## src/rtl/fetchq_pkg.sv

```systemverilog
// rtl/fetchq_pkg.sv - shared types and constants for the instruction fetch queue
package fetchq_pkg;

    localparam int unsigned INST_BYTES       = 4;
    localparam logic [31:0] DEFAULT_RESET_PC = 32'h0000_0000;

    typedef struct packed {
        logic [31:0] pc;
        logic [31:0] inst;
    } fetch_entry_t;

    typedef enum logic [1:0] {
        IDLE = 2'd0,
        WAIT = 2'd1,
        DROP = 2'd2
    } fetch_state_e;

    // Sequential fetch address; wraps modulo 2^32.
    function automatic logic [31:0] next_pc(input logic [31:0] pc);
        return pc + 32'(INST_BYTES);
    endfunction

endpackage

```

## src/rtl/fetchq_fifo.sv

```systemverilog
// rtl/fetchq_fifo.sv - DEPTH-entry FIFO of fetched {pc, inst} pairs with flush
module fetchq_fifo
    import fetchq_pkg::*;
#(
    parameter  int unsigned DEPTH = 4,
    localparam int unsigned AW    = $clog2(DEPTH),
    localparam int unsigned CW    = AW + 1
) (
    input  logic          clk_i,
    input  logic          rst_i,
    input  logic          flush_i,
    input  logic          push_i,
    input  fetch_entry_t  push_data_i,
    input  logic          pop_i,
    output fetch_entry_t  head_o,
    output logic [CW-1:0] count_o,
    output logic          full_o,
    output logic          empty_o
);

    logic [AW-1:0] rd_ptr_q, rd_ptr_d;
    logic [AW-1:0] wr_ptr_q, wr_ptr_d;
    logic [CW-1:0] count_q, count_d;
    logic          do_push, do_pop;
    fetch_entry_t  entries_q [DEPTH];

    assign full_o  = (count_q == CW'(DEPTH));
    assign empty_o = (count_q == '0);
    assign count_o = count_q;
    // An empty queue presents zeros so the consumer never sees stale words.
    assign head_o  = empty_o ? '0 : entries_q[rd_ptr_q];

    always_comb begin
        do_push  = push_i && (!full_o || pop_i) && !flush_i;
        do_pop   = pop_i && !empty_o && !flush_i;
        rd_ptr_d = rd_ptr_q;
        wr_ptr_d = wr_ptr_q;
        count_d  = count_q;
        if (flush_i) begin
            rd_ptr_d = '0;
            wr_ptr_d = '0;
            count_d  = '0;
        end else begin
            if (do_push) wr_ptr_d = wr_ptr_q + 1'b1;
            if (do_pop)  rd_ptr_d = rd_ptr_q + 1'b1;
            if (do_push && !do_pop)      count_d = count_q + 1'b1;
            else if (!do_push && do_pop) count_d = count_q - 1'b1;
        end
    end

    always_ff @(posedge clk_i or posedge rst_i) begin
        if (rst_i) begin
            rd_ptr_q <= '0;
            wr_ptr_q <= '0;
            count_q  <= '0;
        end else begin
            rd_ptr_q <= rd_ptr_d;
            wr_ptr_q <= wr_ptr_d;
            count_q  <= count_d;
        end
    end

    always_ff @(posedge clk_i) begin
        if (do_push) entries_q[wr_ptr_q] <= push_data_i;
    end

endmodule

```

## src/rtl/inst_fetch_queue.sv

```systemverilog
// rtl/inst_fetch_queue.sv - instruction prefetch FSM and queue; FETCHQ_BYPASS_EN enables ack-to-output bypass
module inst_fetch_queue
    import fetchq_pkg::*;
#(
    parameter int unsigned DEPTH    = 4,
    parameter logic [31:0] RESET_PC = DEFAULT_RESET_PC
) (
    input  logic        clk_i,
    input  logic        rst_i,
    input  logic        redirect_i,
    input  logic [31:0] redirect_pc_i,
    output logic        mem_req_o,
    output logic [31:0] mem_addr_o,
    input  logic        mem_ack_i,
    input  logic [31:0] mem_rdata_i,
    output logic        inst_valid_o,
    output logic [31:0] inst_o,
    output logic [31:0] inst_pc_o,
    input  logic        inst_ready_i
);

    localparam int unsigned CW = $clog2(DEPTH) + 1;

    fetch_state_e  state_q, state_d;
    logic [31:0]   fetch_pc_q, fetch_pc_d;
    logic [31:0]   addr_q, addr_d;
    fetch_entry_t  head, push_data;
    logic [CW-1:0] count, count_next;
    logic          full, empty;
    logic          push, pop, ack_wait, bypass_hit;

    assign ack_wait = (state_q == WAIT) && mem_ack_i;

`ifdef FETCHQ_BYPASS_EN
    assign bypass_hit = ack_wait && empty && !redirect_i;
`else
    assign bypass_hit = 1'b0;
`endif

    assign inst_valid_o = !empty || bypass_hit;
    assign inst_o       = bypass_hit ? mem_rdata_i : head.inst;
    assign inst_pc_o    = bypass_hit ? fetch_pc_q  : head.pc;

    // Redirect squashes both ends of the queue in the same cycle.
    assign pop  = !empty && inst_ready_i && !redirect_i;
    assign push = ack_wait && !redirect_i && !(bypass_hit && inst_ready_i);

    assign push_data = '{pc: fetch_pc_q, inst: mem_rdata_i};

    assign mem_req_o  = (state_q == WAIT) || (state_q == DROP);
    assign mem_addr_o = addr_q;

    fetchq_fifo #(.DEPTH(DEPTH)) u_fifo (
        .clk_i       (clk_i),
        .rst_i       (rst_i),
        .flush_i     (redirect_i),
        .push_i      (push),
        .push_data_i (push_data),
        .pop_i       (pop),
        .head_o      (head),
        .count_o     (count),
        .full_o      (full),
        .empty_o     (empty)
    );

    always_comb begin
        count_next = count;
        if (push && !pop)      count_next = count + 1'b1;
        else if (!push && pop) count_next = count - 1'b1;
    end

    always_comb begin
        state_d    = state_q;
        fetch_pc_d = fetch_pc_q;
        case (state_q)
            IDLE: begin
                if (redirect_i || !full) state_d = WAIT;
            end
            WAIT: begin
                if (redirect_i) begin
                    state_d = mem_ack_i ? WAIT : DROP;
                end else if (mem_ack_i) begin
                    fetch_pc_d = next_pc(fetch_pc_q);
                    state_d    = (count_next < CW'(DEPTH)) ? WAIT : IDLE;
                end
            end
            DROP: begin
                if (mem_ack_i) state_d = IDLE;
            end
            default: state_d = IDLE;
        endcase
        if (redirect_i) fetch_pc_d = redirect_pc_i;
        // A dropped request keeps its original address until the memory acks it.
        addr_d = (state_d == DROP) ? addr_q : fetch_pc_d;
    end

    always_ff @(posedge clk_i or posedge rst_i) begin
        if (rst_i) begin
            state_q    <= IDLE;
            fetch_pc_q <= RESET_PC;
            addr_q     <= RESET_PC;
        end else begin
            state_q    <= state_d;
            fetch_pc_q <= fetch_pc_d;
            addr_q     <= addr_d;
        end
    end

    ack_in_idle: assert property (@(posedge clk_i) disable iff (rst_i) !(state_q == IDLE && mem_ack_i));

endmodule

```

## config.mk

```make
export PLATFORM = ihp-sg13g2
export DESIGN_NAME = inst_fetch_queue
export DESIGN_NICKNAME = d
export VERILOG_FILES = /design/src/rtl/fetchq_pkg.sv /design/src/rtl/fetchq_fifo.sv /design/src/rtl/inst_fetch_queue.sv
export SDC_FILE = /design/constraint.sdc
export NUM_CORES = 1
export LEC_CHECK = 0
export BUFFER_PORTS_ARGS = -buffer_cell sg13g2_buf_2
export CAP_MARGIN = 10
export CORE_MARGIN = 20
export CORE_UTILIZATION = 58
export DETAILED_ROUTE_END_ITERATION = 8
export PLACE_DENSITY_LB_ADDON = 0.25
export SETUP_SLACK_MARGIN = 0.3
export SLEW_MARGIN = 10
export SYNTH_ARGS = -nofsm -noshare
export SYNTH_HDL_FRONTEND = slang
export SYNTH_HIERARCHICAL = 1
export SYNTH_SLANG_ARGS = --single-unit
```

## constraint.sdc

```tcl
create_clock -name clk_i -period 2.8 [get_ports clk_i]
set_input_delay 0.56 -clock clk_i [delete_from_list [all_inputs] [get_ports clk_i]]
set_output_delay 0.56 -clock clk_i [all_outputs]
set_load 0.01 [all_outputs]
```

# [Yosys cells after proc, flatten, opt, wreduce, memory -nomap -nowiden]
# Memory sizes are Yosys's and may differ from the RTL's.
# Index checks and enable logic that the tools add are counted.
[totals] ff_bits=73 latchBits=0 ram_bits=256 romBits=0 input_bits=69 output_inout_bits=98 wordCells=66 n_memories=1
[classes] add_sub_neg=5 multipliers=0 div=0 magnitude_cmp=1 eq_ne=4 shift=0 n_mux=22 bitwise_logic=0 reduce_logical=27
[mem_list] memory="u_fifo.entries_q" words=4 width=64 read_ports=1 rd_ports_with_merged_regs=0 write_ports=1 line="fetchq_fifo.sv:25" source="fetch_entry_t entries_q [DEPTH];"
[op_table] operator="32-bit 2-to-1 mux" n=3
[op_table] operator="64-bit 2-to-1 mux" n=1
[op_table] operator="32-bit by 3-bit adder with 32-bit output, second input constant" n=1
[op_table] operator="2-bit 2-to-1 mux" n=9
[op_table] operator="3-bit 2-to-1 mux" n=5
[op_table] operator="1-bit logical AND" n=12
[op_table] operator="1-bit zero test" n=7
[op_table] operator="2-bit one-hot mux with 3 select lines" n=1
[op_table] operator="2-bit by 1-bit adder with 2-bit output, second input constant" n=2
[op_table] operator="2-bit == test, second input constant" n=2
[op_table] operator="2-bit nonzero test" n=2
[op_table] operator="3-bit by 1-bit adder with 3-bit output, second input constant" n=1
[op_table] operator="3-bit == test, second input constant" n=1
[op_table] operator="3-bit zero test" n=1
[op_table] operator="1-bit logical OR" n=3
[op_table] operator="3-bit < comparator, second input constant" n=1
[op_table] operator="1-bit 2-to-1 mux" n=3
[op_table] operator="3-bit nonzero test" n=1
[op_table] operator="3-bit by 1-bit subtractor with 3-bit output, second input constant" n=1
[op_table] operator="2-bit by 1-bit == test with 1-bit output, second input constant" n=1
[op_table] operator="2-bit zero test" n=1

# [Depth between registers and ports, before layout]
# Gate-level depths: netlist of the first run.
[depth] ltp_word=13 ltp_mapped=13 ltp_nobuf=7

# [By module]
# The synthesis of the first run kept the hierarchy.
[by_module_without_submodules] module="fetchq_fifo" n_inst=1 cells_each=749 area_per_inst_um2=21898.0 seq_area_each_um2=12884.1
[by_module_without_submodules] module="inst_fetch_queue" n_inst=1 cells_each=326 area_per_inst_um2=6011.1 seq_area_each_um2=3233.3

# [Least setup slack after synthesis of the first run]
# No wires, ideal clock.
[synth_path] kind="input to register" startpoint="input port redirect_i" endpoint="memory u_fifo/entries_q[1][36] (netlist bit)" setup_time_ns=0.122 t_arrival_ns=1.965 t_required_ns=2.678 slack_ns=0.713 cell_stages=12 n_path_buf=7 path_cell_list="buf_1 -> buf_1 -> buf_1 -> nor2_1 -> buf_4 -> or2_1 -> o21ai_1 -> or4_1 -> buf_8 -> buf_16 -> buf_16 -> mux2_1"
[synth_via] elab_chain_len=7 elab_cells_between_ends=8 cone_classes="2 x mux; 6 x reduce/logical"
[synth_lines] item="from (decl)" line="inst_fetch_queue.sv:10" source="input logic redirect_i,"
[synth_lines] item="1-bit zero test" line="inst_fetch_queue.sv:45" source="assign pop = !empty && inst_ready_i && !redirect_i;"
[synth_lines] item="1-bit logical AND" line="inst_fetch_queue.sv:45"
[synth_lines] item="via pop" line="inst_fetch_queue.sv:30" source="logic push, pop, ack_wait, bypass_hit;"
[synth_lines] item="1-bit logical OR" line="fetchq_fifo.sv:34" source="do_push = push_i && (!full_o || pop_i) && !flush_i;"
[synth_lines] item="1-bit logical AND (2 in series)" line="fetchq_fifo.sv:34"
[synth_lines] item="1-bit 2-to-1 mux" line="fetchq_fifo.sv:64" source="if (do_push) entries_q[wr_ptr_q] <= push_data_i;"
[synth_lines] item="1-bit 2-to-1 mux (not written as such)" line="fetchq_fifo.sv:64"
[synth_lines] item="to (decl)" line="fetchq_fifo.sv:25"
# The timed path passes the listed nets, and every way through them passes these cells.

# [Final worst setup path of the first run]
[layout_path] startpoint="register u_fifo.count_q[2], in the netlist u_fifo/count_o[2]" endpoint="output port inst_o[7]"
[layout_via] elab_chain_len=2
[layout_lines] item="from (decl)" line="fetchq_fifo.sv:23" source="logic [CW-1:0] count_q, count_d;"
[layout_lines] item="from (signal assigned)" line="fetchq_fifo.sv:59" source="count_q <= count_d;"
[layout_lines] item="3-bit zero test" line="fetchq_fifo.sv:28" source="assign empty_o = (count_q == '0);"
[layout_lines] item="via empty" line="inst_fetch_queue.sv:29" source="logic full, empty;"
[layout_lines] item="64-bit 2-to-1 mux" line="fetchq_fifo.sv:31" source="assign head_o = empty_o ? '0 : entries_q[rd_ptr_q];"
[layout_lines] item="to (decl)" line="inst_fetch_queue.sv:17" source="output logic [31:0] inst_o,"
# The timed path passes the listed nets, and every way through them passes these cells.

==> summary.md, run 1 <==
| Metric | Value |
|---|---|
| Clock buffer depth | 3 |
| CP most frequent cell | buf_1 |
| Root buffer cell | buf_8 |
| Area delta synth->final | 20.3% |
| IO Port Bufs | approximately 170 |
| GPL Wtd Cong | about 0.55 |
| Dominant cell type by area after synthesis | dfrbpq_1 |
| Post-CTS setup buffers | 0 |
| Die X | approximately 260 um |
| DP Area | ~31000 um^2 |
| Routed len/inst | 30.0 um |
| Drt first pass iters | 4 |
| Core Region | 47200 um^2 |
| Max-fanout violation count | 0 |
| Mapped Avg Cell Area | about 26 um^2 |
| Largest net degree at the start of global routing | 9 |
| Worst Hold Launch | mem_addr_o[14] |
| Worst path max stage delay | 0.26 ns |
| Filler cell count in the final layout | between 1500 and 2000 |
| Global-route wire length before repair | approximately 75 mm |
| R2R Setup Slk | around 0.80 ns |
| CTS Buf Count | 51 |
| Clock Pin Slew Worst Setup and Hold Paths | approximately 0.030 ns |
| Fin crit share | between 80% and 90% |
| Initial Util | between 50% and 60% |
| Synth top area cells | dfrbpq_1 58%, mux2_1 18%, mux4_1 8.7%, nor2b_1 2.2%, xnor2_1 1.2% |
| DR iter-0 viols | 396 |
| Via count | around 9500 |
| Fin area | 33600 um^2 |
| Nets@finish | around 1700 |
| Most frequent cells in the layout | 329 x dfrbpq_1, 283 x mux2_1, 256 x tiehi |
| Yosys cell types | 34 |
| Initial antenna violation count | 0 |
| FF-to-FF path depth | 7 |
| All-Layer GR Usage | a little under a tenth |
| Drt via density | 5.97 |
| Gr ovfl total | 0 |
| Worst-path maximum fanout | 8 |
| Seq. cell area | approximately 16000 um^2 |
| CP max stage cell | dfrbpq_1 |
| Cell count after synthesis | 1075 |
| Clk Latency, worst-skew pair | between 0.3 and 0.4 ns |
| YS warnings | 4 |
| Antenna diodes | 0 |
| Multi-input logic area | 10600 um^2 |
| Worst Skew | roughly 0.01 ns |
| Rows | 57 |
| Die ar. | ~67000 um^2 |
| Final min period | ~2.3 ns |
| Hold crit path type | flop to flop |
| Peak VDD IR | around 0.0052 V |
| Number of global-route vias before repair | around 11000 |
| Maximum capacitance violations | 0 |
| CTS Sinks | roughly 330 |
| Dpl hpwl | 37.0 mm |
| Post-synthesis cell area | 27900 um^2 |
| P per Cell Area | 387 nW/um^2 |
| Worst hold slack | roughly 0.31 ns |
| Main flop type after synthesis | dfrbpq_1 |
| Synth top area share | a little under 60% |
| PostCTS Resize Cnt | 0 |
| Die Span Y | approximately 260 um |
| CTS tree | built |
| Unrepaired setup endpoints after global routing | no |
| Hold Crit Endpoint | mem_addr_o[14] |
| Final Hold Viols | 0 |
| Detail Route Antenna Nets | 0 |
| # Taps | 0 |
| Worst hold stages | 2 |
| Register bit count reported by yosys | 329 |
| CP Launch Type | flop |
| Max-slew violations | 0 |
| Buf/Inv on CP | 5 |
| Pleak | 1.10 uW |
| Power after layout | roughly 13000 uW |
| Relative slew slack | ~82% |
| Post-synthesis sequential area ratio | between 50% and 60% |
| FMAX | roughly 440 MHz |
| Status | finished, final reports clean |
| H-Tree Depth | 3 |
| Critical path endpoint category | primary output |
| Critical path data required time | roughly 2.2 ns |
| Cell Chain, Critical Path | nor3_1 -> buf_2 -> buf_1 -> buf_1 -> buf_1 -> nor2b_1 -> buf_2 |
| RR Endpoint | u_fifo/entries_q[3][14] |
| Commonest non-fill, non-tap cell in the layout | dfrbpq_1 |
| Setup CP Type | flop to primary output |
| Final routed DRC violation total | 0 |
| Cell Count, Final, Fillers Out | approximately 1600 |
| Share of layout cells above drive strength 1 | 15.5% |
| Setup violations, final | 0 |
| I/O pins | ~170 |
| Worst path depth | 7 |
| CTS Hold Bufs | 0 |
| Crit path max-delay family | buffers and inverters |
| Actual slew at the worst max-slew pin | 0.439 ns |
| Routed wire length | approximately 48 mm |
| Crit path arrival time | 1.73 ns |
| FF-to-FF Start | state_q[0] |
| Sum Neg Setup Slack | 0 ns |
| Inst Count DP | between 1500 and 2000 |
## worst reg2reg max path, stage delays in order (launching register included)
cell and delay (ns):
dfrbpq_1 0.23, nand3b_1 0.25, nor2_1 0.32, nor2b_1 0.20, nand4_1 0.21, buf_1 0.23
buf_1 0.24, mux2_1 0.19
## worst max-delay path by stage
stage                                    to              start  slack [ns]
floorplan           u_fifo/entries_q[1][36]         redirect_i        0.71
global placement    u_fifo/entries_q[3][60]          mem_ack_i        0.50
detailed placement  u_fifo/entries_q[3][14]          mem_ack_i        0.43
CTS                               inst_o[7]  u_fifo/count_o[2]        0.41
global route                      inst_o[7]  u_fifo/count_o[2]        0.34
finish                            inst_o[7]  u_fifo/count_o[2]        0.51
## metrics by stage
step	utilization, %	setup slack [ns]
3_5_place_dp	66.0	0.426
3_3_place_gp	66.0	0.505
2_1_floorplan	-	0.713
6_report	71.2	0.508
4_1_cts	71.2	0.414
5_1_grt	71.2	0.340
## per-layer routing
layer	part of all wire (%)	wire (um)	GRT usage [%]
Metal5	0.015	7	0
Metal2	52	24900	22.3
Metal4	1.8	854	0
Metal3	46	22100	15.5
## layout make-up
cell class              instances  area share [%]
inverters                      27           0.438
multi-input cells             645            31.6
clock inverters                 1          0.0162
flip-flops and latches        329            48.0
clock buffers                  58            7.25
tie cells                     256            5.53
repair buffers                281            7.12
## sequential cells by signal, indices dropped and copies added (netlist names)
| register | count |
|---|---|
| state_q | 2 |
| u_fifo/entries_q | 256 |
| u_fifo/rd_ptr_q | 2 |
| mem_addr_o | 32 |
| fetch_pc_q | 32 |
| u_fifo/count_o | 3 |
| u_fifo/wr_ptr_q | 2 |
## cell usage after synthesis (2+ instances only)
cell      number
a21o_1        20
nor4_2         3
nand2_1       21
nand2b_1       6
buf_4          3
a221oi_1       8
or4_1          2
buf_16         7
o21ai_1       28
nor2b_1       69
and2_1         3
dfrbpq_1     329
inv_1         27
nor2_1        26
a21oi_1       10
nand3b_1       4
mux4_1        64
nand3_1       32
xor2_1         9
buf_2         21
nor4_1         9
mux2_1       283
and4_1         3
xnor2_1       23
or2_1          2
nor3_1         5
buf_8         10
nand4_1       11
buf_1         32
## where the power goes
part | switching [uW] | total (uW) | internal (uW)
Sequential | 300 | 7620 | 7320
Combinational | 417 | 1250 | 837
Clock | 1350 | 4120 | 2760
## logic make-up after synthesis
group	after synthesis	synth area share (%)
muxes	347	27.1
DFF	329	57.7
and+or+nand+nor	200	6.68
buffers and inverters	100	4.18
AOI/OAI and AO/OA	66	2.56
xor gates and xnor gates	32	1.66
other	1	0.0260
Note: power is estimated with default switching activity, not from simulation.
==> inputs of run 2 (changes only) <==
--- a/config.mk
+++ b/config.mk
@@ -5,10 +5,11 @@
 export SDC_FILE = /design/constraint.sdc
 export NUM_CORES = 1
 export LEC_CHECK = 0
+export ABC_AREA = 1
 export BUFFER_PORTS_ARGS = -buffer_cell sg13g2_buf_2
 export CAP_MARGIN = 10
 export CORE_MARGIN = 20
-export CORE_UTILIZATION = 58
+export CORE_UTILIZATION = 59
 export DETAILED_ROUTE_END_ITERATION = 8
 export PLACE_DENSITY_LB_ADDON = 0.25
 export SETUP_SLACK_MARGIN = 0.3
==> constraint.sdc (replaced) <==
create_clock -name clk_i -period 2.4 [get_ports clk_i]
set_input_delay 0.48 -clock clk_i [delete_from_list [all_inputs] [get_ports clk_i]]
set_output_delay 0.48 -clock clk_i [all_outputs]
set_load 0.01 [all_outputs]
==> run 2 against run 1 <==
  * Register-to-register slack got worse by 0.28 ns
  * Total power is 37% higher
  * Clock skew down 0.0028 ns
  * Critical path depth grew 1
  * Critical endpoint is now inst_o[31]
  * Largest power group unchanged
  * Clock-buffer cell count unchanged
==> summary.md, run 2 <==
| Metric | Value |
|---|---|
| Status | finished, final reports clean |
| Sw Share | between 20% and 30% |
| Yosys cell types | 31 |
| Clock network fraction of design power | between 20% and 30% |
| Clk Latency, worst-skew pair | between 0.3 and 0.4 ns |
| Nets@finish | between 2000 and 2500 |
| PnR worst setup slack | 0.412 ns |
| Drt via density | about 5.7 |
| Most frequent cells in the layout | 406 x o21ai_1, 327 x dfrbpq_1, 322 x nand2_1 |
| Post-CTS setup buffers | 0 |
| Most flops, register | u_fifo/entries_q |
| Final min period | a little under 2 ns |
| Max-slew violations | 0 |
| Seq. cell area | about 16000 um^2 |
| Clock Pin Slew Worst Setup and Hold Paths | ~0.03 ns |
| Crit path arrival time | 1.51 ns |
| Cell count after synthesis | about 1800 |
| Largest net degree at the start of global routing | 9 |
| Internal power | around 14000 uW |
| Filler cell count in the final layout | roughly 2200 |
| H-Tree Depth | 3 |
| Core Region | roughly 49000 um^2 |
| Die X | roughly 260 um |
| Max-fanout violation count | 0 |
| Post-placement worst setup slack | ~0.34 ns |
| Setup CP Type | flop to primary output |
| Hold crit path type | flop to flop |
| DR iter-0 viols | roughly 670 |
| Sequential Power Share | 53.7% |
| Setup violations, final | 0 |
| Dpl hpwl | between 40 and 50 mm |
| Register bit count reported by yosys | approximately 330 |
| All-Layer GR Usage | about a tenth |
| Actual slew at the worst max-slew pin | roughly 0.28 ns |
| Pleak | approximately 1.1 uW |
| Power after layout | roughly 18000 uW |
| Critical path data required time | approximately 1.9 ns |
| Final Util | between 70% and 80% |
| IO Port Bufs | around 170 |
| Unrepaired setup endpoints after global routing | no |
| Synth top area cells | dfrbpq_1 55%, o21ai_1 13%, nand2_1 8.0%, a21oi_1 4.8%, inv_1 4.7% |
| Routed len/inst | between 20 and 25 um |
| Net Sw Power | 4120 uW |
| CTS tree | built |
| Maximum capacitance violations | 0 |
| Final routed DRC violation total | 0 |
| Drt first pass iters | 4 |
| Post-synthesis sequential area ratio | between 50% and 60% |
| Initial Util | between 60 and 70% |
| Root buffer cell | buf_8 |
| Area delta synth->final | 19.5% |
| Synth top area share | about 55% |
| Via count | around 14000 |
| Top post-synthesis cells by count | 406 x o21ai_1, 329 x dfrbpq_1, 324 x nand2_1, 252 x inv_1, 156 x a21oi_1 |
| Post-synthesis cell area | just under 30000 um^2 |
| Multi-input logic area | a little over 10000 um^2 |
| Share of power burned in combinational logic | between 10% and 20% |
| FF-to-FF Start | u_fifo/count_o[2] |
| I/O pins | roughly 170 |
| GPL Wtd Cong | between 0.5 and 0.6 |
| P per Cell Area | 507 nW/um^2 |
| Antenna diodes | 0 |
| Relative slew slack | between 80% and 90% |
| Rows | 58 |
| Peak VDD IR | around 0.028 V |
| Routed wire length | about 56 mm |
| Most common cell in the synthesized netlist | o21ai_1 |
| Dominant cell type by area after synthesis | dfrbpq_1 |
| YS warnings | 4 |
| Die ar. | between 60000 and 70000 um^2 |
| # Taps | 0 |
| FMAX | ~500 MHz |
| Final Hold Viols | 0 |
| Clock buffer depth | 3 |
| Mapped Avg Cell Area | 16.0 um^2 |
| Global-route wire length before repair | between 80 and 90 mm |
| Max FFs per register | 256 |
| Initial antenna violation count | 0 |
| CTS Buf Count | 51 |
| Commonest non-fill, non-tap cell in the layout | o21ai_1 |
| CTS Sinks | between 300 and 400 |
| CP startpoint | u_fifo/rd_ptr_q[0] |
| Worst Hold Launch | u_fifo/entries_q[0][50] |
| CP Launch Type | flop |
| Main flop type after synthesis | dfrbpq_1 |
| Critical path endpoint category | primary output |
| Worst-path maximum fanout | 8 |
| Die Span Y | around 260 um |
| Detail Route Antenna Nets | 0 |
| Number of global-route vias before repair | roughly 14000 |
| Worst Skew | about 0.0070 ns |
| Sum Neg Setup Slack | 0 ns |
| Fin crit share | 82.8% |
| Share of layout cells above drive strength 1 | 12.0% |
| Gr ovfl total | 0 |
[run 2: cell count changes in the layout (fill, tap and decap cells not counted), moves of 10 or more]
cell and delta:
o21ai_1 +378, a21o_1 +46, nand2_1 +301, nand2_2 +10
buf_1 +72, nor3_1 +10, nor2b_1 -63, xnor2_1 -16
a21oi_1 +146, mux2_1 -264, mux4_1 -64, inv_1 +224
[run 2: metal layers]
layer / track usage [%] / wire, um / up-vias
Metal4: 0.301 / 1780 / 2
Metal5: 0 / 15 / -
Metal2: 25.9 / 29300 / 6142
Metal3: 16.8 / 24900 / 324
Metal1: - / - / 7119
[run 2: path summary, 6_finish.rpt]
kind	end	slack (ns)	cells after the start
setup / recovery	inst_o[31]	0.41	8
hold / removal	u_fifo/entries_q[0][50]	0.29	2
setup reg to reg	u_fifo/entries_q[3][4]	0.52	14
hold reg to reg	u_fifo/entries_q[0][50]	0.29	2
max in group asynchronous	fetch_pc_q[30]	1.40	4
min in group asynchronous	mem_addr_o[8]	0.55	2
[run 2: repair_timing]
action	in CTS	in global routing
hold buffers	0	0
endpoints found under the setup margin	23	212
cloned	0	0
resized for setup	7	16
[run 2: layout make-up]
class,count,area share [%]
Sequential cell,329,45.9
Multi-Input combinational cell,1130,28.9
Timing Repair Buffer,369,8.92
Clock buffer,58,6.93
Tie cell,256,5.29
Inverter,257,4.02
Clock inverter,1,0.0155
[run 2: cell families after synthesis]
| kind of cell | Yosys count | synth area share, % |
|---|---|---|
| buffers and inverters | 377 | 10.6 |
| muxes | 19 | 1.17 |
| and+or+nand+nor | 471 | 12.6 |
| AOI/OAI and AO/OA | 630 | 20.3 |
| xor gates and xnor gates | 10 | 0.494 |
| DFF | 329 | 54.8 |
| other | 1 | 0.0247 |
[run 2: metrics by stage]
stage	hold slack (ns)	cells	area [um^2]
finish	0.290	2400	35100
global route	0.303	2400	35100
CTS	0.291	2400	35100
detailed placement	0.283	2341	32600
global placement	0.279	2341	32600
floorplan	0.267	2092	31300
[run 2: worst max-delay path, stage by stage, from the launching register on]
cell	delay (ns)
dfrbpq_2	0.24
buf_8	0.11
buf_1	0.13
buf_1	0.19
buf_1	0.17
a21oi_1	0.09
o21ai_1	0.05
a21oi_1	0.10
buf_2	0.11
[run 2: power groups by stage]
stage / clock (uW) / combinational (uW) / sequential, uW
finish: 4840 / 3420 / 9560
floorplan: 0 / 2000 / 9490
detailed placement: 0 / 3360 / 9610
global placement: 0 / 3260 / 9570
global route: 5060 / 3820 / 9660
CTS: 4860 / 3430 / 9560
==> inputs of run 3 (changes only) <==
==> constraint.sdc (replaced) <==
create_clock -name clk_i -period 1.9 [get_ports clk_i]
set_input_delay 0.38 -clock clk_i [delete_from_list [all_inputs] [get_ports clk_i]]
set_output_delay 0.38 -clock clk_i [all_outputs]
set_load 0.01 [all_outputs]
==> run 3 against run 2 <==
  * Clock skew decreased by 0.00095 ns
  * Sequential power increased by 27%
  * Flip-flop and latch count unchanged
  * Worst hold slack got worse by 0.046 ns
  * Worst setup slack got worse by 0.14 ns
  * Core utilization increased by 6.2 points
  * Die area unchanged
  * Via count increased by 5.7%
  * Critical path depth increased by 7
  * Total power increased by 33%
  * Non-clock buffer count increased by 85
  * Largest power group unchanged
==> summary.md, run 3 (synthesis results as in run 2) <==
| Metric | Value |
|---|---|
| Worst Skew | 0.00603 ns |
| RR Endpoint | u_fifo/entries_q[3][34] |
| P per Cell Area | 620 nW/um^2 |
| Clock network fraction of design power | around a quarter |
| # Taps | 0 |
| Max FFs per register | 256 |
| CP Launch Type | flop |
| Fin area | 38200 um^2 |
| Die X | between 200 and 300 um |
| GPL Wtd Cong | about 0.56 |
| Commonest non-fill, non-tap cell in the layout | o21ai_1 |
| CTS Buf Count | a little over 50 |
| DP Area | approximately 33000 um^2 |
| Dpl hpwl | 43.8 mm |
| Share of layout cells above drive strength 1 | between 20% and 30% |
| Clock Pin Slew Worst Setup and Hold Paths | 0.03 ns |
| Clock buffer depth | 3 |
| Hold crit path type | input port to flop |
| Worst-path maximum fanout | 8 |
| Critical path data required time | 2.07 ns |
| CP startpoint | u_fifo/count_o[2] |
| Peak VDD IR | ~0.0095 V |
| Routed wire length | 61.8 mm |
| Nets@finish | about 2500 |
| Sequential Power Share | approximately half |
| Root buffer cell | buf_8 |
| Most flops, register | u_fifo/entries_q |
| Drt first pass iters | 5 |
| CTS Hold Bufs | 0 |
| Worst Hold Launch | mem_rdata_i[1] |
| Most frequent cells in the layout | 406 x o21ai_1, 316 x dfrbpq_1, 314 x nand2_1 |
| FMAX | 614 MHz |
| Max-slew violations | 0 |
| Internal power | 18000 uW |
| Final routed DRC violation total | 0 |
| Maximum capacitance violations | 0 |
| Net Sw Power | 5650 uW |
| Crit path arrival time | 1.79 ns |
| Detail Route Antenna Nets | 0 |
| Core Region | 48800 um^2 |
| Clk Latency, worst-skew pair | 0.32 ns |
| All-Layer GR Usage | roughly 11% |
| Initial Util | 60.2% |
| Setup violations, final | 0 |
| Setup CP Type | flop to flop |
| Worst hold stages | 3 |
| Sw Share | a little under a quarter |
| Largest net degree at the start of global routing | 9 |
| IO Port Bufs | between 150 and 200 |
| Antenna diodes | 0 |
| DR iter-0 viols | between 800 and 900 |
| Actual slew at the worst max-slew pin | 0.245 ns |
| Routed len/inst | between 20 and 25 um |
| Rows | just under 60 |
| R2R Setup Slk | about 0.27 ns |
| Final min period | between 1.5 and 2 ns |
| Relative slew slack | between 90% and 100% |
| FF-to-FF Start | u_fifo/count_o[2] |
| Final Hold Viols | 0 |
| Number of global-route vias before repair | 14100 |
| Via count | roughly 14000 |
| Initial antenna violation count | 0 |
| Unrepaired setup endpoints after global routing | yes |
| H-Tree Depth | 3 |
| CTS Sinks | 329 |
| FF-to-FF path depth | 15 |
| Die ar. | 69300 um^2 |
| Hold Crit Endpoint | u_fifo/entries_q[1][1] |
| CTS tree | built |
| Sum Neg Setup Slack | 0 ns |
| Area delta synth->final | 29.8% |
| Drt via density | between 5 and 6 |
| Pleak | 1.01 uW |
| Die Span Y | around 260 um |
| I/O pins | 167 |
| Gr ovfl total | 0 |
| Max-fanout violation count | 0 |
| Final Util | between 70% and 80% |
| Global-route wire length before repair | ~91 mm |
| Status | finished, final reports clean |
| Critical path endpoint category | flop |
| Fin crit share | 85.7% |
| Share of power burned in combinational logic | 23.1% |
## run 3: changes by cell type in the layout (fill, tap and decap cells not counted), sizes merged
cell  before  now
buf      427  512
## run 3: how the worst max path moves through the flow
| stage | slack [ns] | end | cells past startpoint |
|---|---|---|---|
| CTS | 0.24 | inst_o[29] | 7 |
| global route | 0.18 | u_fifo/entries_q[2][11] | 16 |
| finish | 0.27 | u_fifo/entries_q[3][34] | 15 |
| floorplan | 0.31 | u_fifo/entries_q[2][34] | 13 |
| detailed placement | 0.007 | mem_addr_o[31] | 11 |
| global placement | 0.03 | mem_addr_o[31] | 11 |
## run 3: cell type report
class	instances	area, um^2
fillers	1854	10700
clock buffers	58	2430
tie cells	256	1860
repair buffers	454	5750
inverters	257	1420
clock inverters	1	5.44
flip-flops and latches	329	16100
multi-input cells	1130	10600
## run 3: power by group through the flow
stage / clock [uW] / sequential [uW] / combinational, uW
final: 6130 / 12100 / 5460
after detailed placement: 0 / 12100 / 4360
after global routing: 6410 / 12200 / 5990
after floorplan: 0 / 12000 / 2530
after CTS: 6150 / 12100 / 4840
after global placement: 0 / 12100 / 4220
## run 3: per-stage QoR
stage               power (uW)  setup slack (ns)  cells  hold slack [ns]
finish                   23700             0.271   2485            0.244
global route             24600             0.180   2485            0.208
CTS                      23100             0.240   2451            0.213
detailed placement       16500           0.00731   2371            0.284
global placement         16300            0.0318   2369            0.278
floorplan                14500             0.313   2092            0.267
## run 3: what timing repair did
| action | 4_1_cts | 5_1_grt |
|---|---|---|
| cloned | 0 | 0 |
| gates resized for setup | 170 | 186 |
| setup endpoints to repair | 321 | 325 |
| pin swaps | 19 | 40 |
| setup buffers | 21 | 34 |
## run 3: worst max-delay path: stages (launching register included)
cell and delay [ns]:
dfrbpq_2 0.20, inv_2 0.05, nand2_2 0.05, inv_4 0.05
inv_2 0.04, nand2_2 0.06, nor2_2 0.07, inv_1 0.04
nand3_1 0.07, nand3_1 0.09, buf_4 0.10, nor3_2 0.15
buf_8 0.14, buf_1 0.18, nand2_1 0.12, o21ai_1 0.08
## run 3: per-layer routing
layer   global-route usage, %  vias to the layer above  routed length, um
Metal1                      -                     7306                  -
Metal2                   27.0                     6580              32400
Metal3                   17.3                      475              26600
Metal4                  0.201                        7               2760
Metal5                      0                        -                 13
